[config.mk]
export PLATFORM = ihp-sg13g2
export DESIGN_NAME = alu_seq_ctrl
export DESIGN_NICKNAME = d
export VERILOG_FILES = /design/src/rtl/alu_seq_ctrl.sv
export SDC_FILE = /design/constraint.sdc
export NUM_CORES = 1
export LEC_CHECK = 0
export BUFFER_PORTS_ARGS = -buffer_cell sg13g2_buf_4
export CORE_MARGIN = 20
export CORE_UTILIZATION = 45
export DETAILED_ROUTE_END_ITERATION = 10
export PLACE_DENSITY = 0.81
export SYNTH_ARGS = -nofsm -noshare
export SYNTH_HDL_FRONTEND = slang
export SYNTH_SLANG_ARGS = --single-unit
[constraint.sdc]
create_clock -name clk -period 1 [get_ports clk]
set_clock_uncertainty 0.2 [all_clocks]
set_input_delay 0.1 -clock clk [delete_from_list [all_inputs] [get_ports clk]]
set_output_delay 0.1 -clock clk [all_outputs]
set_load 0.02 [all_outputs]
[src/rtl/alu_seq_ctrl.sv]
// Accumulator sequencer around an external combinational ALU.
// Accepts a command: a load writes the accumulator directly; an ALU op
// presents acc/operand/opcode to the ALU for one cycle, then captures the
// result and flags. Each command ends with a one-cycle done pulse.
module alu_seq_ctrl (
    input  logic       clk,
    input  logic       rst_n,
    input  logic       clr,
    input  logic       cmd_valid,
    output logic       cmd_ready,
    input  logic       cmd_load,
    input  logic [2:0] cmd_op,
    input  logic [3:0] cmd_opnd,
    output logic [3:0] A,
    output logic [3:0] B,
    output logic [2:0] ALUctr,
    input  logic [3:0] F,
    input  logic       cf,
    input  logic       zero,
    input  logic       of,
    output logic [3:0] acc,
    output logic [2:0] flags,
    output logic       of_sticky,
    output logic       done,
    output logic [7:0] op_cnt
);

    typedef enum logic [1:0] {
        StIdle,
        StExec,
        StDone
    } state_e;

    state_e     state_q, state_d;
    logic [3:0] a_q, a_d;
    logic [3:0] b_q, b_d;
    logic [2:0] ctr_q, ctr_d;
    logic [3:0] acc_q, acc_d;
    logic [2:0] flags_q, flags_d;
    logic       sticky_q, sticky_d;
    logic [7:0] cnt_q, cnt_d;

    // Ready is held low during reset even though the state already reads idle.
    assign cmd_ready = (state_q == StIdle) & ~clr & rst_n;

    // Next-state logic: clear overrides everything except the ALU operand registers.
    always_comb begin
        state_d  = state_q;
        a_d      = a_q;
        b_d      = b_q;
        ctr_d    = ctr_q;
        acc_d    = acc_q;
        flags_d  = flags_q;
        sticky_d = sticky_q;
        cnt_d    = cnt_q;
        if (clr) begin
            state_d  = StIdle;
            acc_d    = 4'h0;
            flags_d  = 3'b000;
            sticky_d = 1'b0;
            cnt_d    = 8'h00;
        end else begin
            unique case (state_q)
                StIdle: begin
                    if (cmd_valid) begin
                        if (cmd_load) begin
                            acc_d   = cmd_opnd;
                            state_d = StDone;
                        end else begin
                            a_d     = acc_q;
                            b_d     = cmd_opnd;
                            ctr_d   = cmd_op;
                            state_d = StExec;
                        end
                    end
                end
                StExec: begin
                    acc_d    = F;
                    flags_d  = {cf, zero, of};
                    sticky_d = sticky_q | of;
                    if (cnt_q != 8'hFF) begin
                        cnt_d = cnt_q + 8'd1;
                    end
                    state_d = StDone;
                end
                StDone: begin
                    state_d = StIdle;
                end
                default: begin
                    state_d = StIdle;
                end
            endcase
        end
    end

    // State and datapath registers with asynchronous reset.
    always_ff @(posedge clk or negedge rst_n) begin
        if (!rst_n) begin
            state_q  <= StIdle;
            a_q      <= 4'h0;
            b_q      <= 4'h0;
            ctr_q    <= 3'h0;
            acc_q    <= 4'h0;
            flags_q  <= 3'b000;
            sticky_q <= 1'b0;
            cnt_q    <= 8'h00;
        end else begin
            state_q  <= state_d;
            a_q      <= a_d;
            b_q      <= b_d;
            ctr_q    <= ctr_d;
            acc_q    <= acc_d;
            flags_q  <= flags_d;
            sticky_q <= sticky_d;
            cnt_q    <= cnt_d;
        end
    end

    assign A         = a_q;
    assign B         = b_q;
    assign ALUctr    = ctr_q;
    assign acc       = acc_q;
    assign flags     = flags_q;
    assign of_sticky = sticky_q;
    assign done      = (state_q == StDone);
    assign op_cnt    = cnt_q;

endmodule

* Yosys cells after proc, flatten, opt, wreduce, memory -nomap -nowiden
Index checks and enable logic that the tools add are counted.
** Storage, ports and cells
- Output and inout port bits :: 29
- Latch bits :: 0
- Memory bits (writable) :: 0
- Bits in registers :: 29
- Memory bits (read-only) :: 0
- Word-level logic and storage cells :: 41
- Bits of input ports :: 19
- Memories kept :: 0
** Operators by class
- Add/subtract/negate cells :: 1
- Bitwise operators :: 5
- Multiply operators :: 0
- Order comparisons :: 0
- Shifts and indexed selects :: 0
- Eq/ne operators :: 5
- Div/mod/pow operators :: 0
- Muxes and demuxes :: 15
- Reduce and logical (&&, ||, !) cells :: 7
** Operator list (number)
- $mux 8 :: 3
- $mux 4 :: 3
- $add 8x1->8 const B :: 1
- $ne 8x8->1 const B :: 1
- $pmux 4 s2 :: 1
- $mux 2 :: 3
- $mux 3 :: 2
- $ne 3x3->1 const B :: 2
- $pmux 2 s2 :: 1
- $reduce_and 4->1 :: 1
- $reduce_bool 2->1 :: 2
- $reduce_and 3->1 :: 1
- $reduce_bool 3->1 :: 1
- $and 1x1->1 :: 2
- $eq 2x1->1 const B :: 1
- $eq 2x2->1 const B :: 1
- $logic_not 2->1 :: 1
- $mux 1 :: 2
- $not 1->1 :: 2
- $reduce_and 2->1 :: 1
- $or 1x1->1 :: 1

* Depth between registers and ports, before layout
Gate-level depths: netlist (run 1).
- Depth in word-level cells :: 4
- Gate-level depth with buffers :: 5
- Gate-level depth less buffers :: 4

* Worst setup path before layout (run 1)
No wires, ideal clock.
- Path kind :: reg2reg
- From :: reg cnt_q[0], in the netlist op_cnt[0]
- To :: reg cnt_q[2], in the netlist op_cnt[2]
- Period minus slack after synthesis :: 1.134 ns
- Path buffers :: 0
- Arrival time :: 0.812 ns
- Library setup time :: 0.122 ns
- Stages on the path, launching flop included :: 5
- Setup slack :: -0.134 ns
- Required time :: 0.678 ns
- Cells stage by stage :: dfrbpq_1 > nand2_1 > nor2_1 > nor2b_1 > mux2_1
** On the way
- Longest elaborated chain between the ends :: 4
- Elaborated cells on any way between the ends :: 7
- Those cells by class :: add/sub: 1; eq/ne: 1; mux: 3; reduce/logical: 2
** RTL lines
- start, declared :: line 41 : logic [7:0] cnt_q, cnt_d;
- start signal, assigned :: line 115 : cnt_q <= cnt_d;
- $add 8x1->8 :: line 82 : cnt_d = cnt_q + 8'd1;
- $mux 8 :: line 81 : if (cnt_q != 8'hFF) begin
- $mux 8 :: line 63 : unique case (state_q)
- $mux 8 :: line 56 : if (clr) begin
Parallel ways exist; a longest one is shown, timed or not. The select of a mux whose other input is x is not followed.
A chain may end at the register's enable or synchronous reset.

* Final worst setup path (run 1)
- From :: reg state_q[0]
- To :: reg cnt_q[4], in the netlist op_cnt[4]
** On the way
- Longest elaborated chain between the ends :: 3
** RTL lines
- start, declared :: line 34 : state_e state_q, state_d;
- start signal, assigned :: line 99 : state_q <= StIdle;
- start signal, assigned :: line 108 : state_q <= state_d;
- $eq 2x1->1 :: line 63
- $reduce_bool 2->1 (no line)
- $reduce_and 2->1 (no line)
Every way passes these cells.

==> impl_results.md, run 1 <==
- Status: finished with violations
- Failing checks: negative hold slack, negative setup slack
- Top Layer Used: Metal4
- RSZ-0062 raised after global routing: true
- Routed WL per cell: 30.34 microns
- Leading area contributor after synthesis: dfrbpq_1
- Post-Synthesis Net Count: 133
- Crit path launch type: flop
- Buf/Inv on CP: 0
- Metal4 wire length: 401 microns
- GPL Wtd Cong: about 0.52
- Die X: 112.0 microns
- FF+latch count, synth: 29
- TAP cells: 0
- Post-Syn Area: 2330 sq um
- Iter 0 DRT Violations: just under 80
- Synth cell types: 24
- Pre-CTS worst setup slack: -0.1614 ns
- Vias in the first global route: between 1000 and 1500
- Largest net degree at the start of global routing: 9
- Clock network power share: between 20% and 30%
- Syn Area/Cell: 20.44 sq um
- Ant diodes: 0
- Metal3 wire len: 2.586 mm
- CP Capture Type: flop
- Critical Path RT: 0.87 ns
- Final hold vios: 1
- # setup viols final: 30
- Initial Util: 47.87%
- Core ar.: 4866 sq um
- Clock buffer depth: 2
- Most frequent cell after synthesis: dfrbpq_1
- # rows: 18
- Period minus WS final: 1.204 ns
- Hold Startpoint: cmd_load
- Worst-skew pair later-pin latency: 0.22 ns
- PortBufs: 47
- Sw Share: 20.52%
- Commonest cells in the netlist: dfrbpq_1, mux2_1, inv_1, nor2_1
- Crit path max-delay family: simple AND/OR/NAND/NOR gates
- Ranking of synthesized cells by area: dfrbpq_1, mux2_1, a22oi_1
- Slew HR: 92.36%
- Nets: 252
- CTS sink count: 29
- Power Internal: between 2 and 2.5 mW
- Top cell type's share of synthesized area: 60.99%
- Ys Warns: 1
- Pwr/cell area: 756.5 nW/um^2
- CTS root buf: buf_4
- Overall Power: 3.057 mW
- GRT Resource Usage Total: about 7.5%
- Die height: 112.0 microns
- Final period util: 120.4%
- Register area share after synthesis: 60.99%
- Metal2 wire length: ~4.2 mm
- Least-Margin Pin Slew: 0.1915 ns
- Initial antenna violation count: 0
- Post-Route WL: ~7.2 mm
- GR Overflow Total: 0
- Hold Crit Class: in -> reg
- Seq pwr share: between 50% and 60%
- Routed Antenna Nets: 0
- Leakage power: 97.59 nW
- Worst Hold Margin: -0.03543 ns
- Critical Path Start: state_q[0]
- Final Slew Violations: 0
- Via Count: ~1400
- DRC viols: 0
- Reg clk slew, reported paths: 0.04 ns
- Worst path slowest cell: dfrbpq_2
- MaxCap Viol Count: 0
- Area grow syn2layout: 73.44%
- Power share of the combinational group: a little under a fifth
- Max-fanout violation count: 0
- Slowest stage delay, CP: 0.22 ns
- Kind of critical path: reg -> reg
- Layout cell share with drive strength beyond 1: 45.99%
- IO Pins: 48
- Post-Synthesis Cells: 114
- Die Area: around 13000 sq um
- First-pass GRT wire length: slightly below 10 mm
- Vias per cell: 6.068
- Fmax: 0.8303 GHz
- CTS Buf Count: 9
- Post-DP HPWL: 4.472 mm
- Max H-tree Level: 3
- CP max FO: 4
- Fin worst setup slack: -0.2043 ns
- CTS tree: built
- Sw Pwr: between 0.6 and 0.7 mW
- Hold Buf Count CTS: 17
- Worst flop-to-flop path startpoint: state_q[0]
- Worst-path cell chain: nand2b_1 > nor2_1 > nand3_1 > a221oi_1
- Critical path arrival: 1.08 ns
- Synth Flop Type: dfrbpq_1
- Max IR drop VDD: about 7200 uV
- First drt pass iteration count: 4
[routing by layer]
metal,vias up,GRT usage (%)
Metal1,665,-
Metal2,702,21.86
Metal3,71,9.299
Metal4,0,0.5464
Metal5,-,0
[placed cells by master, fill, tap and decap left out, drive strengths merged, types with 2 or more instances in the layout]
cell	n
mux2	13
nand3	4
buf	106
a22oi	7
nand4	2
nand2b	2
dlygate4sd3	17
nor3	9
nor2	9
nor2b	5
a21o	2
inv	12
dfrbpq	29
a21oi	7
and2	2
nand2	3
o21ai	3
[state kept, by name (all words and copies together), names as in the netlist]
register and count:
op_cnt 8, A 4, B 4, acc 4
ALUctr 3, flags 3, state_q 2, of_sticky 1
[cell type report]
class                      count  area, sq um
inverter                       9        54.43
timing repair buffer         111         1468
clock buffer                  12        152.4
clock inverter                 3        16.33
multi-input combinational     73        914.5
sequential                    29         1435
fill                         161        825.6
[worst paths after layout]
path	end	slack [ns]	depth (start not counted)
worst max-delay path	op_cnt[4]	-0.20	4
worst min-delay path	state_q[1]	-0.04	4
worst max register to register	op_cnt[4]	-0.20	4
worst min register to register	flags[1]	0.12	2
max in group asynchronous	op_cnt[6]	0.19	3
min in group asynchronous	op_cnt[2]	0.02	2
[tightest hold or removal path, stage by stage]
cell	delay (ns)
buf_4	0.06
a21oi_2	0.08
buf_1	0.07
nor3_1	0.03
[what timing repair did]
item	4_1_cts	5_1_grt
endpoints found under the hold margin	17	1
pin swaps	6	16
resized for setup	6	31
setup endpoints to repair	29	32
setup buffers	6	7
[power groups by stage]
stage	Combinational [mW]	Sequential [mW]	Clock [mW]
6_report	0.552	1.81	0.694
3_3_place_gp	0.444	1.81	0
2_1_floorplan	0.105	1.89	0
5_1_grt	0.581	1.82	0.741
3_5_place_dp	0.455	1.82	0
4_1_cts	0.511	1.80	0.674
[cell families after synthesis]
kind of cell | Yosys count | synth area share, %
and+or+nand+nor | 40 | 16.36
DFF | 29 | 60.99
AOI/OAI and AO/OA | 20 | 8.868
muxes | 13 | 10.13
buffers and inverters | 12 | 3.661
[through the flow]
stage                     TNS (ns)  instances  instance area [sq um]  utilization (%)
after floorplan            -0.4031        114                   2355                -
after global placement     -0.5011        192                   3275            67.30
after detailed placement    -1.376        192                   3275            67.30
after CTS                   -1.531        230                   3798            78.04
after global routing        -5.759        237                   4041            83.04
final                       -4.298        237                   4041            83.04
Power figures use the tool's default switching activity.
==> run 2: changes to the inputs <==
--- a/config.mk
+++ b/config.mk
@@ -7,9 +7,10 @@
 export LEC_CHECK = 0
 export BUFFER_PORTS_ARGS = -buffer_cell sg13g2_buf_4
 export CORE_MARGIN = 20
-export CORE_UTILIZATION = 45
+export CORE_UTILIZATION = 35
+export CTS_BUF_LIST = sg13g2_buf_8
 export DETAILED_ROUTE_END_ITERATION = 10
-export PLACE_DENSITY = 0.81
+export PLACE_DENSITY = 0.67
 export SYNTH_ARGS = -nofsm -noshare
 export SYNTH_HDL_FRONTEND = slang
 export SYNTH_SLANG_ARGS = --single-unit
==> run 2 against run 1 <==
The flow still finishes with violations (negative hold slack, negative setup slack). Sequential cell count unchanged. Critical path depth increased by 2. Wire length decreased by 22%. Total power increased by 9.9%. Die area increased by 18%. Combinational power decreased by 6.5%. Setup slack improved by 0.083 ns. Critical endpoint is now op_cnt[2]. Largest cell class is now registers. Largest power group unchanged. Highest routed layer unchanged.
==> impl_results.md, run 2 (synthesis results as in run 1) <==
- Status: finished with violations (unchanged)
- Failing checks: negative hold slack, negative setup slack (unchanged)
- Critical Path RT: 0.84 ns (was 0.87 ns)
- Iter 0 DRT Violations: 82 (was 78)
- Reg2reg path depth: 6 (was 4)
- Fin worst setup slack: -0.1210 ns (was -0.2043 ns)
- Initial antenna violation count: 0 (unchanged)
- Metal2 wire length: 3.022 mm (was 4.201 mm)
- Worst flop-to-flop path startpoint: op_cnt[4] (was state_q[0])
- GR Overflow Total: 0 (unchanged)
- Die height: 121.6 microns (was 112.0 microns)
- DRC viols: 0 (unchanged)
- Layout cell share with drive strength beyond 1: 40.87% (was 45.99%)
- Post-DP HPWL: 4.174 mm (was 4.472 mm)
- Fmax: 0.8920 GHz (was 0.8303 GHz)
- Fill count: 276 (was 161)
- Max reg flops: 8 (unchanged)
- GPL Wtd Cong: 0.5575 (was 0.5201)
- Die X: 121.6 microns (was 112.0 microns)
- GRT Resource Usage Total: 5.592% (was 7.472%)
- CTS root buf: buf_8 (was buf_4)
- First-pass GRT wire length: 8.769 mm (was 9.777 mm)
- Hold Startpoint: cmd_load (unchanged)
- Metal4 wire length: 89 microns (was 401 microns)
- Slew HR: 92.33% (was 92.36%)
- Metal3 wire len: 2.463 mm (was 2.586 mm)
- Reg clk slew, reported paths: 0.02 ns (was 0.04 ns)
- Vias per cell: 5.226 (was 6.068)
- Critical path arrival: 0.96 ns (was 1.08 ns)
- # setup viols final: 27 (was 30)
- Design area: 4001 sq um (was 4041 sq um)
- Crit path launch type: flop (unchanged)
- Routed WL per cell: 24.24 microns (was 30.34 microns)
- Hold Crit Class: in -> reg (unchanged)
- CTS sink count: 29 (unchanged)
- CTS tree: built (unchanged)
- Worst Hold Margin: -0.03290 ns (was -0.03543 ns)
- CP max FO: 3 (was 4)
- Area grow syn2layout: 71.73% (was 73.44%)
- # rows: 20 (was 18)
- Nets: 244 (was 252)
- Routed Antenna Nets: 0 (unchanged)
- Ant diodes: 0 (unchanged)
- Dpl cell area: 3302 sq um (was 3275 sq um)
- Clock buffer depth: 2 (unchanged)
- Die Area: 14780 sq um (was 12530 sq um)
- Worst-skew pair later-pin latency: 0.16 ns (was 0.22 ns)
- RSZ-0062 raised after global routing: true (unchanged)
- Setup TNS: -1.795 ns (was -4.298 ns)
- Final Slew Violations: 0 (unchanged)
- Period minus WS final: 1.121 ns (was 1.204 ns)
- Core ar.: 6133 sq um (was 4866 sq um)
- Slack of the worst reg-to-reg path: -0.12 ns (was -0.20 ns)
- IO Pins: 48 (unchanged)
- Worst Hold Depth: 3 (was 4)
- Hold Path End: state_q[1] (unchanged)
- Post-Route WL: 5.576 mm (was 7.190 mm)
- Pwr/cell area: 839.7 nW/um^2 (was 756.5 nW/um^2)
- Max IR drop VDD: 8869 uV (was 7171 uV)
- Least-Margin Pin Slew: 0.1922 ns (was 0.1915 ns)
- Via Count: 1202 (was 1438)
- Vias in the first global route: 1286 (was 1389)
- Max-fanout violation count: 0 (unchanged)
- Max H-tree Level: 3 (unchanged)
- Final hold vios: 1 (unchanged)
- Most frequent cells in the layout: buf_4, buf_1, dfrbpq_1, buf_8, inv_1 (was buf_4, buf_1, dfrbpq_1, dlygate4sd3_1, mux2_1)
- Final period util: 112.1% (was 120.4%)
- Kind of critical path: reg -> reg (unchanged)
- Placed Instances: 192 (unchanged)
- CP Capture Type: flop (unchanged)
- TAP cells: 0 (unchanged)
- First drt pass iteration count: 4 (unchanged)
- MaxCap Viol Count: 0 (unchanged)
- Layout Cells excl Fill: 230 (was 237)
- Pre-CTS worst setup slack: -0.1105 ns (was -0.1614 ns)
- FF-to-FF End: op_cnt[2] (was op_cnt[4])
- CTS Buf Count: 9 (unchanged)
- Most common cell after layout, fill and taps aside: buf_4 (unchanged)
- Hold Buf Count CTS: 14 (was 17)
- Initial Util: 37.99% (was 47.87%)
- PortBufs: 47 (unchanged)
- Leakage power: 176.9 nW (was 97.59 nW)
- Largest net degree at the start of global routing: 9 (unchanged)
[run 2: critical path, cell delays in order (launching register included)]
cell,delay (ns)
dfrbpq_2,0.19
nand4_1,0.11
buf_2,0.11
nor3_2,0.11
buf_2,0.11
nor2b_2,0.04
mux2_1,0.14
[run 2: final cells by class]
class,count,area [sq um],share of cell area [%]
clock buffers,9,212.3,5.306
inverters,9,54.43,1.361
flip-flops and latches,29,1435,35.87
clock inverters,7,38.10,0.9524
repair buffers,103,1390,34.74
multi-input cells,73,870.9,21.77
[run 2: report_power, final]
part | switching (mW) | total, mW | internal, mW
Sequential | 0.0578 | 1.81 | 1.75
Combinational | 0.209 | 0.516 | 0.306
Clock | 0.355 | 1.03 | 0.680
Total | 0.622 | 3.36 | 2.74
[run 2: what timing repair did]
item                                   in CTS  in global routing
setup buffers                               5                  3
endpoints found under the hold margin      16                  1
setup endpoints to repair                  28                 29
pin swaps                                  10                 20
resized for setup                           9                 12
[run 2: metal layers]
layer   share of wire [%]  global-route usage, %
Metal5                  0                      0
Metal4                1.6                      0
Metal3                 44                  8.294
Metal2                 54                  14.88
[run 2: worst max path at each step]
stage / start / end / slack (ns) / cells after the start
after global placement: op_cnt[2] / op_cnt[6] / -0.13 / 4
after detailed placement: op_cnt[2] / op_cnt[6] / -0.11 / 4
after global routing: op_cnt[4] / op_cnt[2] / -0.15 / 6
after floorplan: op_cnt[2] / op_cnt[6] / -0.09 / 4
final: op_cnt[4] / op_cnt[2] / -0.12 / 6
after CTS: state_q[1] / B[0] / -0.11 / 5
[run 2: stage by stage]
step / utilization, % / power (mW)
floorplan: - / 1.991
detailed placement: 53.85 / 2.280
global placement: 53.85 / 2.272
CTS: 63.11 / 3.365
finish: 65.24 / 3.359
global route: 65.24 / 3.482
==> run 3: changes to the inputs <==
--- a/config.mk
+++ b/config.mk
@@ -5,12 +5,15 @@
 export SDC_FILE = /design/constraint.sdc
 export NUM_CORES = 1
 export LEC_CHECK = 0
+export ABC_AREA = 1
 export BUFFER_PORTS_ARGS = -buffer_cell sg13g2_buf_4
 export CORE_MARGIN = 20
 export CORE_UTILIZATION = 35
 export CTS_BUF_LIST = sg13g2_buf_8
 export DETAILED_ROUTE_END_ITERATION = 10
-export PLACE_DENSITY = 0.67
+export GPL_TIMING_DRIVEN = 0
+export PLACE_DENSITY = 0.66
+export REMOVE_ABC_BUFFERS = 1
 export SYNTH_ARGS = -nofsm -noshare
 export SYNTH_HDL_FRONTEND = slang
 export SYNTH_SLANG_ARGS = --single-unit
==> run 3 against run 2 <==
The flow still finishes with violations (negative hold slack, negative setup slack). Critical path depth up 2. Combinational power up 11%. Via count up 13%. Sequential cell count unchanged. Sequential share of layout area down 0.52 points. Non-clock buffer count down 2. Clock power about the same. Register-to-register slack worse by 0.09 ns. Total power up 1.6%. Die area up 1.9%. Maximum frequency down 7.7%. Critical endpoint is now op_cnt[5].
==> impl_results.md, run 3 <==
- Status: finished with violations (unchanged)
- Failing checks: negative hold slack, negative setup slack (unchanged)
- IO Pins: 48 (unchanged)
- Critical path arrival: 1.06 ns (was 0.96 ns)
- Core ar.: 6554 sq um (was 6133 sq um)
- Least-Margin Pin Slew: 0.2452 ns (was 0.1922 ns)
- Metal4 wire length: 81 microns (was 89 microns)
- Slew HR: 90.22% (was 92.33%)
- Ant diodes: 0 (unchanged)
- Nets: 268 (was 244)
- Die height: 122.8 microns (was 121.6 microns)
- MaxCap Viol Count: 0 (unchanged)
- Crit path max-delay family: simple AND/OR/NAND/NOR gates (unchanged)
- Vias per cell: 5.444 (was 5.226)
- Max-fanout violation count: 0 (unchanged)
- Hold Crit Class: in -> reg (unchanged)
- Fin worst setup slack: -0.2147 ns (was -0.1210 ns)
- Ranking of synthesized cells by area: dfrbpq_1, nand2_1, mux2_1 (was dfrbpq_1, mux2_1, a22oi_1)
- TAP cells: 0 (unchanged)
- Design area: 4050 sq um (was 4001 sq um)
- Routed WL per cell: 24.88 microns (was 24.24 microns)
- CTS sink count: 29 (unchanged)
- Buf/Inv on CP: 2 (unchanged)
- Final hold vios: 1 (unchanged)
- GRT Resource Usage Total: 5.799% (was 5.592%)
- Worst Hold Margin: -0.06261 ns (was -0.03290 ns)
- Layout cell share with drive strength beyond 1: 38.80% (was 40.87%)
- GR Overflow Total: 0 (unchanged)
- PortBufs: 47 (unchanged)
- Post-Route WL: 6.219 mm (was 5.576 mm)
- Max H-tree Level: 3 (unchanged)
- Pwr/cell area: 843.1 nW/um^2 (was 839.7 nW/um^2)
- Hold Buf Count CTS: 14 (unchanged)
- Via Count: 1361 (was 1202)
- DRC viols: 0 (unchanged)
- Most frequent cell after synthesis: nand2_1 (was dfrbpq_1)
- Post-DP HPWL: 4.271 mm (was 4.174 mm)
- Leading area contributor after synthesis: dfrbpq_1 (unchanged)
- Metal2 wire length: 3.583 mm (was 3.022 mm)
- Largest net degree at the start of global routing: 9 (unchanged)
- CTS tree: built (unchanged)
- Area grow syn2layout: 68.96% (was 71.73%)
- GPL Wtd Cong: 0.5586 (was 0.5575)
- Initial Util: 36.57% (was 37.99%)
- Iter 0 DRT Violations: 86 (was 82)
- Max IR drop VDD: 3410 uV (was 8869 uV)
- Routed Antenna Nets: 0 (unchanged)
- Max reg flops: 8 (unchanged)
- Ys Warns: 1 (unchanged)
- Synth Flop Type: dfrbpq_1 (unchanged)
- RSZ-0062 raised after global routing: true (unchanged)
- Post-Syn Area: 2397 sq um (was 2330 sq um)
- Die Area: 15070 sq um (was 14780 sq um)
- First drt pass iteration count: 4 (unchanged)
- Slowest stage delay, CP: 0.20 ns (was 0.19 ns)
- Leakage power: 200.5 nW (was 176.9 nW)
- Most frequent cells in the layout: buf_4, buf_1, dfrbpq_1, inv_1, nand2_1 (was buf_4, buf_1, dfrbpq_1, buf_8, inv_1)
- # rows: 21 (was 20)
- FF+latch count, synth: 29 (unchanged)
- Final period util: 121.5% (was 112.1%)
- Worst-skew pair later-pin latency: 0.17 ns (was 0.16 ns)
- Worst-path cell chain: nand3_1 > nor3_2 > buf_1 > buf_1 > o21ai_1 > nor2b_1 > nand2_2 > nand2_2 (was nand4_1 > buf_2 > nor3_2 > buf_2 > nor2b_2 > mux2_1)
- Final core utilization: 61.79% (was 65.24%)
- Most common cell after layout, fill and taps aside: buf_4 (unchanged)
- Period minus WS final: 1.215 ns (was 1.121 ns)
- Crit path launch type: flop (unchanged)
- CTS root buf: buf_8 (unchanged)
- Post-Synthesis Cells: 141 (was 114)
- Layout Cells excl Fill: 250 (was 230)
- Metal3 wire len: 2.554 mm (was 2.463 mm)
- # setup viols final: 29 (was 27)
- Worst path slowest cell: dfrbpq_2 (unchanged)
- Die X: 122.8 microns (was 121.6 microns)
- Syn Area/Cell: 17.00 sq um (was 20.44 sq um)
- Commonest cells in the netlist: nand2_1, dfrbpq_1, inv_1 (was dfrbpq_1, mux2_1, inv_1, nor2_1)
- Critical Path RT: 0.85 ns (was 0.84 ns)
- First-pass GRT wire length: 9.525 mm (was 8.769 mm)
- CTS Buf Count: 9 (unchanged)
- Register area share after synthesis: 59.27% (was 60.99%)
- Kind of critical path: reg -> reg (unchanged)
- Initial antenna violation count: 0 (unchanged)
- Placed Instances: 193 (was 192)
- Final Slew Violations: 0 (unchanged)
- Dpl cell area: 3104 sq um (was 3302 sq um)
- Top cell type's share of synthesized area: 59.27% (was 60.99%)
- CP max FO: 3 (unchanged)
- Synth cell types: 20 (was 24)
- Fmax: 0.8232 GHz (was 0.8920 GHz)
- Reg clk slew, reported paths: 0.03 ns (was 0.02 ns)
- Clock buffer depth: 2 (unchanged)
- Vias in the first global route: 1392 (was 1286)
- CP Capture Type: flop (unchanged)
==> run 3: what timing repair did <==
action / 4_1_cts / 5_1_grt
endpoints found under the hold margin: 16 / 1
endpoints found under the setup margin: 29 / 29
setup buffers: 31 / 8
gates resized for setup: 34 / 13
pin swaps: 10 / 19
==> run 3: cell families after synthesis <==
family | synth area share [%]
mux | 5.299
simple gates | 20.82
buf+inv | 6.510
flops | 59.27
compound gates | 8.100
==> run 3: worst register-to-register path, stage by stage, from the launching register on <==
cell and delay, ns:
dfrbpq_2 0.20, nand3_1 0.13, nor3_2 0.12, buf_1 0.11, buf_1 0.07, o21ai_1 0.07, nor2b_1 0.10, nand2_2 0.07
nand2_2 0.03
==> run 3: metrics by stage <==
step	setup slack, ns	hold slack [ns]	total power, mW	setup TNS, ns
after floorplan	-0.2871	-0.04728	2.001	-5.541
after global placement	-0.5247	0.06577	2.264	-10.41
after detailed placement	-0.4814	0.07390	2.288	-8.577
after CTS	-0.2086	-0.06527	3.399	-2.718
after global routing	-0.2751	-0.05886	3.537	-4.177
final	-0.2147	-0.06261	3.414	-2.867
==> run 3: metal layers <==
metal | up-vias | share of wire, % | track usage [%]
Metal5 | - | 0 | 0
Metal3 | 20 | 41 | 8.283
Metal2 | 636 | 58 | 15.91
Metal1 | 705 | - | -
Metal4 | 0 | 1.3 | 0
==> run 3: report_power, final <==
group          switching (mW)  internal, mW
Combinational           0.260         0.316
Clock                   0.356         0.667
Sequential             0.0592          1.76
Total                   0.675          2.74
==> run 3: layout make-up <==
type                    instances  area (sq um)
clock buffers                   9         212.3
clock inverters                 3         16.33
fillers                       309          2504
inverters                      21         139.7
multi-input cells              87         885.4
flip-flops and latches         29          1432
repair buffers                101          1364
==> run 3: worst paths after layout <==
path                       slack, ns      start  depth (start not counted)         end
min in group asynchronous       0.19      rst_n                          3        A[3]
hold reg to reg                 0.10  of_sticky                          2   of_sticky
hold / removal                 -0.06   cmd_load                          3  state_q[1]
setup / recovery               -0.21  op_cnt[0]                          8   op_cnt[5]
setup reg to reg               -0.21  op_cnt[0]                          8   op_cnt[5]
max in group asynchronous       0.25      rst_n                          3   of_sticky
